$ cat src/rtl/vga_timing_gen.sv
// Raster timing generator: 800x600@60 pixel coordinates, syncs, video_on and line/frame ticks.
// Define VGA_FRAME_COUNT_EN to add the 16-bit frame_cnt output.
module vga_timing_gen #(
    parameter int PIX_DIV = 1,
    parameter int H_VIS   = 800,
    parameter int H_FP    = 40,
    parameter int H_SYNC  = 128,
    parameter int H_BP    = 88,
    parameter int V_VIS   = 600,
    parameter int V_FP    = 1,
    parameter int V_SYNC  = 4,
    parameter int V_BP    = 23
) (
    input  logic        clk,
    input  logic        reset,
    output logic [10:0] X,
    output logic [10:0] Y,
    output logic        hsync,
    output logic        vsync,
    output logic        video_on,
    output logic        pix_en,
    output logic        line_tick,
`ifdef VGA_FRAME_COUNT_EN
    output logic        frame_tick,
    output logic [15:0] frame_cnt
`else
    output logic        frame_tick
`endif
);

    localparam int H_TOTAL = H_VIS + H_FP + H_SYNC + H_BP;
    localparam int V_TOTAL = V_VIS + V_FP + V_SYNC + V_BP;
    localparam int DIV_W   = (PIX_DIV > 1) ? $clog2(PIX_DIV) : 1;

    localparam logic [DIV_W-1:0] DIV_LAST = DIV_W'(PIX_DIV - 1);
    localparam logic [10:0] X_LAST   = 11'(H_TOTAL - 1);
    localparam logic [10:0] Y_LAST   = 11'(V_TOTAL - 1);
    localparam logic [10:0] Y_FRAME  = 11'(V_VIS - 1);
    localparam logic [10:0] X_VIS    = 11'(H_VIS);
    localparam logic [10:0] Y_VIS    = 11'(V_VIS);
    localparam logic [10:0] HS_FIRST = 11'(H_VIS + H_FP);
    localparam logic [10:0] HS_LAST  = 11'(H_VIS + H_FP + H_SYNC - 1);
    localparam logic [10:0] VS_FIRST = 11'(V_VIS + V_FP);
    localparam logic [10:0] VS_LAST  = 11'(V_VIS + V_FP + V_SYNC - 1);

    if (H_TOTAL > 2047 || V_TOTAL > 2047) begin : g_range_check
        $error("vga_timing_gen: H_TOTAL/V_TOTAL exceed the 11-bit counter range");
    end
    if (PIX_DIV < 1) begin : g_div_check
        $error("vga_timing_gen: PIX_DIV must be at least 1");
    end

    logic [DIV_W-1:0] div_cnt;
    logic [10:0]      x_nxt;
    logic [10:0]      y_nxt;

    always_ff @(posedge clk) begin
        if (reset) begin
            div_cnt <= '0;
        end else if (div_cnt == DIV_LAST) begin
            div_cnt <= '0;
        end else begin
            div_cnt <= div_cnt + 1'b1;
        end
    end

    assign pix_en = (div_cnt == DIV_LAST);

    always_comb begin
        x_nxt = X;
        y_nxt = Y;
        if (pix_en) begin
            if (X == X_LAST) begin
                x_nxt = '0;
                y_nxt = (Y == Y_LAST) ? '0 : Y + 11'd1;
            end else begin
                x_nxt = X + 11'd1;
            end
        end
    end

    // Sync/blank flags are decoded from x_nxt/y_nxt so the registered flags line up with X/Y.
    always_ff @(posedge clk) begin
        if (reset) begin
            X        <= '0;
            Y        <= '0;
            hsync    <= 1'b0;
            vsync    <= 1'b0;
            video_on <= 1'b1;
        end else begin
            X        <= x_nxt;
            Y        <= y_nxt;
            hsync    <= (x_nxt >= HS_FIRST) && (x_nxt <= HS_LAST);
            vsync    <= (y_nxt >= VS_FIRST) && (y_nxt <= VS_LAST);
            video_on <= (x_nxt < X_VIS) && (y_nxt < Y_VIS);
        end
    end

    assign line_tick  = pix_en & (X == X_LAST);
    assign frame_tick = line_tick & (Y == Y_FRAME);

`ifdef VGA_FRAME_COUNT_EN
    always_ff @(posedge clk) begin
        if (reset) begin
            frame_cnt <= '0;
        end else if (frame_tick) begin
            frame_cnt <= frame_cnt + 16'd1;
        end
    end
`endif

    x_in_range: assert property (@(posedge clk) disable iff (reset) X <= X_LAST);
    y_in_range: assert property (@(posedge clk) disable iff (reset) Y <= Y_LAST);
    y_moves_on_wrap: assert property (@(posedge clk) disable iff (reset) !line_tick |=> $stable(Y));

endmodule

$ cat config.mk
export PLATFORM = asap7
export DESIGN_NAME = vga_timing_gen
export DESIGN_NICKNAME = d
export VERILOG_FILES = /design/src/rtl/vga_timing_gen.sv
export SDC_FILE = /design/constraint.sdc
export NUM_CORES = 1
export LEC_CHECK = 0
export BUFFER_PORTS_ARGS = -buffer_cell BUFx2_ASAP7_75t_R
export CORE_UTILIZATION = 49
export CORNER = BC
export DETAILED_ROUTE_END_ITERATION = 8
export GPL_ROUTABILITY_DRIVEN = 0
export HOLD_SLACK_MARGIN = 2.0
export PLACE_DENSITY = 0.82
export SKIP_CTS_REPAIR_TIMING = 1
export SYNTH_ARGS = -nofsm -noshare
export SYNTH_HDL_FRONTEND = slang
export SYNTH_SLANG_ARGS = --single-unit
$ cat constraint.sdc
# times in ps, capacitances in fF
create_clock -name clk -period 240 [get_ports clk]
set_clock_uncertainty 5 [all_clocks]
set_input_delay 0 -clock clk [delete_from_list [all_inputs] [get_ports clk]]
set_output_delay 0 -clock clk [all_outputs]
set_load 0.5 [all_outputs]
==> flow_summary.ini, run 1 <==
[worst_setup_path]
cp-end-kind = register
startpoint = X[4]$_SDFF_PP0_
crit_type = reg2reg
r2r-end = vsync$_SDFF_PP0_
worstRegToRegCells = 8
critPathArrivalTime_ps = 267
timing.rr.start = X[4]$_SDFF_PP0_
r2r_slack_ps = -0.8
crit_end = vsync$_SDFF_PP0_
cp_max_fo = 6
crit_path_start_kind = register
worstPathRequired_ps = 266

[power_and_ir_drop]
p_clk_share_pct = 27.8
seqPwrFrac_pct = 60.5
netSwitchingFraction_pct = 24.3
p_int_mw = 0.212
total_power_mw = 0.280
combPwrFrac_pct = 11.8
ir_drop_uv = 2710
switching_power_mw = 0.0681
power_leakage_nw = 22.3
powerDensity_nw_per_um2 = 9590

[global_routing]
grt_pass1_wl_um = 697
grt_overflow_total = 0
grt_max_degree = 15
grt_pass1_vias = 1642
grt.total_usage_pct = 7.21

[clock_network]
cts_sinks = 26
cts_root_buf = BUFx2
clk_latency_ps = 38
htreeDepth = 1
clk_path_buf_depth = 2
clk_pin_slew_ps = 33
cts_tree = built
cts_buffers = 3

[sta]
drv_slew = 0
setup_viol = 1
worst_slack_ps = -0.751
setup_tns_ps = -0.751
slew_headroom_pct = 84.3
fmax_mhz = 4150
worstMarginPinSlew_ps = 50.3
rsz0062_at_grt = yes
finalHoldViolCount = 0
min_period_ps = 241
min_period_over_period_pct = 100

[drt]
viasPerCell = 6.03
drc = 0
num_vias = 1796
dr.pass1.iters = 4
drt_iter0_drc = 31
drt-wirelength-per-cell_um = 1.44
drt_wl_total_um = 428
final_antenna_net_count = 0

[floorplan]
dieHeight_um = 8.57
fp-row-count = 24
chipWidth_um = 8.57
io_pins = 30
initial_utilization_pct = 49.9
coreArea_um2 = 42.3
dieArea_um2 = 73.4

[place]
post-place-ws_ps = -8.84
placed_cell_area_um2 = 28.0
dp_hpwl_um = 352
portBuffers = 29

[yosys]
syn_area_per_cell_um2 = 0.124
ys_ff_latch = 26
syn_inst = 171
ys_warn_count = 1
synth_area_um2 = 21.1
synth_cell_types = 32
yosysSeqAreaShare_pct = 35.9
synthesis.nets = 173

[layout]
nets = 253
fin_area_um2 = 29.1
drive_gt1_share_pct = 49.6
insertedDiodeCount = 0
n_fill_cell = 223
final_common_cell = BUFx3
fin_util_pct = 68.8
most-common-layout-cells = BUFx3, BUFx2, INVx1, DFFHQNx1, NAND2x1
area_growth_pct = 38.0

[outcome]
violations = negative setup slack
outcome = complete, but fails checks

[hold_path]
min_path_type = in2reg

[run]
drv_cap = 0
## registers in the layout, summed over array words and instances, names as in the netlist
signal    cells
div_cnt       1
Y            11
vsync         1
X            11
hsync         1
video_on      1
## logic make-up after synthesis
logic type	share of synthesized area, %
AO/OA/AOI/OAI	11.8
other	0.207
AND/OR/NAND/NOR	36.6
buffers and inverters	9.45
flip-flops	35.9
XOR/XNOR	6.07
## critical path: stages, from the launching register on
cell and delay, ps:
DFFHQNx1 42, OR2x2 20, OR5x1 42, BUFx3 23, OR4x1 25, OA221x2 22, NOR2x1 10, AND5x2 28
OA21x2 16
## synthesized netlist by cell type, drive strengths merged
cell type,n,area [µm²]
OR5,5,0.583
AND4,6,0.627
OAI21,7,0.816
AOI211,1,0.175
BUF,7,0.612
OA21,4,0.408
OA221,1,0.233
AO21,4,0.350
NOR3,3,0.481
XNOR2,8,1.28
OR3,10,0.962
NOR2,9,0.787
OR4,7,0.729
AND5,5,0.583
TIELO,1,0.0437
AND2,8,0.700
OR2,6,0.612
AND3,8,0.700
NAND2,11,0.962
DFFHQN,26,7.58
INV,30,1.39
OA211,2,0.233
AO221,1,0.160
AO32,1,0.117
## per-layer routing
layer	wire length (µm)	global-route usage, %	up-vias
M5	15	2.87	0
M3	206	14.0	120
M2	156	16.0	914
M4	48	2.14	24
M6	0	0	0
M7	0	0	-
M1	-	-	738
## metrics by stage
step	hold slack, ps	instances
3_5_place_dp	15.9	286
4_1_cts	-28.1	290
6_report	8.86	298
2_1_floorplan	12.4	171
5_1_grt	9.05	298
3_3_place_gp	15.6	286
## how the worst min path moves through the flow
stage	startpoint	end	cells after the start
final	reset	Y[2]$_SDFF_PP0_	5
after global routing	reset	Y[2]$_SDFF_PP0_	5
after CTS	reset	Y[6]$_SDFF_PP0_	2
after detailed placement	reset	Y[6]$_SDFF_PP0_	2
after global placement	reset	Y[6]$_SDFF_PP0_	2
after floorplan	reset	Y[10]$_SDFF_PP0_	2
## cell type report
class | count | area (µm²) | share of cell area (%)
multi-input combinational | 107 | 11.7 | 40.1
tie | 1 | 0.0437 | 0.150
timing repair buffer | 82 | 6.71 | 23.0
inverter | 30 | 1.39 | 4.75
sequential | 26 | 7.60 | 26.1
clock buffer | 4 | 0.335 | 1.15
tap | 48 | 1.40 | 4.80
## power by group through the flow
stage | Sequential (mW) | Clock [mW] | Combinational (mW)
after floorplan | 0.176 | 0 | 0.0154
after global placement | 0.175 | 0 | 0.0289
after detailed placement | 0.175 | 0 | 0.0292
after CTS | 0.169 | 0.0781 | 0.0293
after global routing | 0.169 | 0.0820 | 0.0338
final | 0.169 | 0.0777 | 0.0329
(Power assumes the default switching activity.)
==> run 2, diff against run 1 <==
--- a/config.mk
+++ b/config.mk
@@ -6,12 +6,13 @@
 export NUM_CORES = 1
 export LEC_CHECK = 0
 export BUFFER_PORTS_ARGS = -buffer_cell BUFx2_ASAP7_75t_R
-export CORE_UTILIZATION = 49
+export CORE_UTILIZATION = 56
 export CORNER = BC
+export CTS_CLUSTER_SIZE = 8
 export DETAILED_ROUTE_END_ITERATION = 8
 export GPL_ROUTABILITY_DRIVEN = 0
 export HOLD_SLACK_MARGIN = 2.0
-export PLACE_DENSITY = 0.82
+export PLACE_DENSITY = 0.87
 export SKIP_CTS_REPAIR_TIMING = 1
 export SYNTH_ARGS = -nofsm -noshare
 export SYNTH_HDL_FRONTEND = slang
==> constraint.sdc (replaced) <==
# times in ps, capacitances in fF
create_clock -name clk -period 270 [get_ports clk]
set_clock_uncertainty 5 [all_clocks]
set_input_delay 0 -clock clk [delete_from_list [all_inputs] [get_ports clk]]
set_output_delay 0 -clock clk [all_outputs]
set_load 0.5 [all_outputs]
==> flow_summary.ini, run 2 (same netlist as run 1, synthesis figures left out) <==
[clock_network]
cts_buffers = 3
cts_root_buf = BUFx2
htreeDepth = 1
clk_latency_ps = 39
clk_pin_slew_ps = 35
clk_path_buf_depth = 2
cts_sinks = 26
cts_tree = built

[layout]
multi_input_area_um2 = 11.5
n_fill_cell = 173
regArea_um2 = 7.58
area_growth_pct = 21.8
drive_gt1_share_pct = 40.9
final_common_cell = BUFx2
insertedDiodeCount = 0
most-common-layout-cells = BUFx2, INVx1, DFFHQNx1, BUFx3, NAND2x1
nets = 218
largestRegisters = X (11), Y (11)

[global_routing]
gr-usage-m4_pct = 2.66
m3_usage_pct = 16.0
grt_overflow_total = 0
grt_max_degree = 18
grt.total_usage_pct = 7.61
grt_pass1_wl_um = 658
m2_usage_pct = 15.3
top_usage_layer = M3
grt_pass1_vias = 1542

[worst_setup_path]
crit_type = reg2out
critPathArrivalTime_ps = 254
crit_path_start_kind = register
cp_max_fo = 9
r2r_slack_ps = 11
cp-end-kind = output port
worstPathRequired_ps = 265

[power_and_ir_drop]
ir_drop_uv = 2770
p_int_mw = 0.176
seqPwrFrac_pct = 64.0
p_clk_share_pct = 27.0
combPwrFrac_pct = 9.1
power_leakage_nw = 17.5
netSwitchingFraction_pct = 25.5
powerDensity_nw_per_um2 = 9160
switching_power_mw = 0.0601

[hold_path]
min_path_type = in2reg

[drt]
drt_iter0_drc = 47
drt-wirelength-per-cell_um = 1.61
dr_wl_m3_um = 207
m2_length_um = 147
num_vias = 1673
drt_wl_total_um = 416
m4_wirelength_um = 43
viasPerCell = 6.46
dr.pass1.iters = 2
drc = 0
final_antenna_net_count = 0

[sta]
min_period_over_period_pct = 95.9
slew_headroom_pct = 80.3
drv_slew = 0
fmax_mhz = 3860
whs_ps = 6.76
rsz0062_at_grt = no
finalHoldViolCount = 0
setup_tns_ps = 0
setup_viol = 0
min_period_ps = 259
worstMarginPinSlew_ps = 63.0

[floorplan]
dieHeight_um = 8.14
chipWidth_um = 8.14
initial_utilization_pct = 58.3
coreArea_um2 = 36.2
io_pins = 30
dieArea_um2 = 66.3
fp-row-count = 22

[run]
drv_cap = 0

[place]
portBuffers = 29
dp_hpwl_um = 317

[outcome]
outcome = finished, final reports clean
run 2: cell types whose count changed in the layout (fill, tap and decap cells not counted), sizes merged:
cell | before | now
BUF | 86 | 50
INV | 30 | 31
run 2: worst paths after layout:
| kind | startpoint | end | depth (start not counted) |
|---|---|---|---|
| hold / removal | reset | Y[10]$_SDFF_PP0_ | 5 |
| hold reg to reg | X[10]$_SDFF_PP0_ | hsync$_SDFF_PP0_ | 2 |
| setup / recovery | X[4]$_SDFF_PP0_ | frame_tick | 7 |
| setup reg to reg | X[4]$_SDFF_PP0_ | vsync$_SDFF_PP0_ | 7 |
run 2: layout make-up:
type                            instances  area share [%]
Multi-Input combinational cell        107            44.8
Sequential cell                        26            29.5
Timing Repair Buffer                   47            14.1
Inverter                               30            5.38
Tap cell                               44            4.99
Clock buffer                            3           0.850
Clock inverter                          1           0.283
Tie cell                                1           0.170
run 2: metrics by stage:
step / std cells / area (µm²) / setup WS [ps] / power, mW / utilization [%]
final: 259 / 25.7 / 11.1 / 0.236 / 71.0
after global routing: 259 / 25.7 / 3.76 / 0.241 / 71.0
after CTS: 255 / 25.4 / 3.71 / 0.234 / 70.2
after detailed placement: 251 / 25.1 / 6.67 / 0.176 / 69.3
after global placement: 251 / 25.1 / 11.4 / 0.175 / 69.3
after floorplan: 171 / 21.1 / 9.33 / 0.170 / -
run 2: power by group through the flow:
stage               Combinational (mW)  Clock (mW)  Sequential (mW)
global placement                0.0192           0            0.156
finish                          0.0213      0.0635            0.151
detailed placement              0.0196           0            0.156
CTS                             0.0198      0.0639            0.151
global route                    0.0223      0.0678            0.151
floorplan                       0.0137           0            0.157
run 2: routing by layer:
metal  share of wire [%]  vias to the layer above
M1                     -                      668
M5                   4.3                        0
M4                    10                       24
M3                    50                      112
M2                    35                      869
M7                     0                        -
M6                     0                        0
run 2: worst max-delay path, stage by stage (launching register included):
cell and delay [ps]:
DFFHQNx1 43, OR2x2 20, OR5x2 49, OR4x1 38, OR2x2 22, INVx1 7, AND4x1 21, BUFx2 13
==> run 3, diff against run 2 <==
--- a/config.mk
+++ b/config.mk
@@ -6,13 +6,13 @@
 export NUM_CORES = 1
 export LEC_CHECK = 0
 export BUFFER_PORTS_ARGS = -buffer_cell BUFx2_ASAP7_75t_R
-export CORE_UTILIZATION = 56
+export CORE_UTILIZATION = 40
 export CORNER = BC
 export CTS_CLUSTER_SIZE = 8
 export DETAILED_ROUTE_END_ITERATION = 8
 export GPL_ROUTABILITY_DRIVEN = 0
 export HOLD_SLACK_MARGIN = 2.0
-export PLACE_DENSITY = 0.87
+export PLACE_DENSITY = 0.68
 export SKIP_CTS_REPAIR_TIMING = 1
 export SYNTH_ARGS = -nofsm -noshare
 export SYNTH_HDL_FRONTEND = slang
==> flow_summary.ini, run 3 (same netlist as run 1, synthesis figures left out) <==
[run]
drv_cap = 0

[power_and_ir_drop]
netSwitchingFraction_pct = 23.8
switching_power_mw = 0.0568
power_leakage_nw = 17.7
combPwrFrac_pct = 8.7
p_int_mw = 0.182
seqPwrFrac_pct = 63.1
p_clk_share_pct = 28.2
ir_drop_uv = 3220
powerDensity_nw_per_um2 = 9160

[drt]
drt_wl_total_um = 380
final_antenna_net_count = 0
num_vias = 1603
m2_length_um = 151
drt-wirelength-per-cell_um = 1.42
drc = 0
drt_iter0_drc = 30
dr.pass1.iters = 2
viasPerCell = 5.98
m4_wirelength_um = 27
dr_wl_m3_um = 185

[floorplan]
fp-row-count = 26
initial_utilization_pct = 41.6
dieHeight_um = 9.27
coreArea_um2 = 50.8
chipWidth_um = 9.27
io_pins = 30
dieArea_um2 = 85.9

[clock_network]
clk_latency_ps = 37
cts_root_buf = BUFx2
clk_pin_slew_ps = 31
cts_sinks = 26
cts_tree = built
cts_buffers = 3
clk_path_buf_depth = 2
htreeDepth = 1

[hold_path]
min_path_type = in2reg

[sta]
finalHoldViolCount = 0
min_period_over_period_pct = 96.7
fmax_mhz = 3830
setup_tns_ps = 0
whs_ps = 8.13
slew_headroom_pct = 84.2
worstMarginPinSlew_ps = 50.4
drv_slew = 0
worst_slack_ps = 8.79
rsz0062_at_grt = no
min_period_ps = 261
setup_viol = 0

[worst_setup_path]
crit_buf_inv = 1
cp_max_fo = 8
crit_type = reg2reg
critPathArrivalTime_ps = 286
cp-end-kind = register
crit_path_start_kind = register
cp_slowest_stage_delay_ps = 53
path_cells = OR2x2 -> OR5x1 -> BUFx3 -> OR4x1 -> OA221x2 -> NOR2x1 -> AND5x1 -> OA21x2
path_delay_family = simple AND/OR/NAND/NOR gates
worstPathRequired_ps = 295
cp_slowest_cell = OR5x1

[layout]
final_common_cell = BUFx2
most-common-layout-cells = BUFx2, INVx1, DFFHQNx1, BUFx3, NAND2x1
n_fill_cell = 275
nets = 219
insertedDiodeCount = 0
area_growth_pct = 23.5
drive_gt1_share_pct = 40.7
largestRegisters = X (11), Y (11)

[place]
portBuffers = 29
post-place-ws_ps = 9.28
dp_hpwl_um = 304

[global_routing]
grt_pass1_wl_um = 619
grt_pass1_vias = 1444
grt_max_degree = 18
grt_overflow_total = 0
grt.total_usage_pct = 5.42

[outcome]
outcome = finished, final reports clean
## run 3: cell type report
class | count | area, µm² | share of cell area, %
clock buffer | 4 | 0.335 | 1.29
inverter | 30 | 1.39 | 5.31
multi-input combinational | 107 | 11.5 | 44.1
sequential | 26 | 7.58 | 29.1
tap | 52 | 1.52 | 5.81
tie | 1 | 0.0437 | 0.168
timing repair buffer | 48 | 3.72 | 14.3
## run 3: stage by stage
step / area, µm² / power [mW] / util, % / instances
after global routing: 26.1 / 0.246 / 51.3 / 268
after global placement: 25.5 / 0.176 / 50.1 / 260
final: 26.1 / 0.239 / 51.3 / 268
after detailed placement: 25.5 / 0.176 / 50.1 / 260
after floorplan: 21.1 / 0.170 / - / 171
after CTS: 25.8 / 0.240 / 50.8 / 264
## run 3: worst paths after layout
path / depth (start not counted) / from / slack (ps) / endpoint
max: 8 / X[4]$_SDFF_PP0_ / 9 / vsync$_SDFF_PP0_
min: 5 / reset / 8 / Y[6]$_SDFF_PP0_
max reg2reg: 8 / X[4]$_SDFF_PP0_ / 9 / vsync$_SDFF_PP0_
min reg2reg: 2 / X[2]$_SDFF_PP0_ / 50 / X[2]$_SDFF_PP0_
## run 3: worst min-delay path: cells and delay by family
family,cells,cell delay [ps]
AND/OR/NAND/NOR,1,11
buffers and inverters,4,52
## run 3: per-layer routing
| layer | share of wire [%] | up-vias | track usage [%] |
|---|---|---|---|
| M7 | 0 | - | 0 |
| M6 | 0 | 0 | 0 |
| M5 | 3.9 | 0 | 1.92 |
| M4 | 7.1 | 19 | 1.65 |
| M3 | 49 | 75 | 10.8 |
| M2 | 40 | 839 | 12.0 |
| M1 | - | 670 | - |
## run 3: power by group through the flow
stage,registers [mW],clock network [mW],logic [mW]
floorplan,0.157,0,0.0137
CTS,0.151,0.0695,0.0195
global placement,0.156,0,0.0194
detailed placement,0.156,0,0.0194
global route,0.151,0.0727,0.0219
finish,0.151,0.0673,0.0208
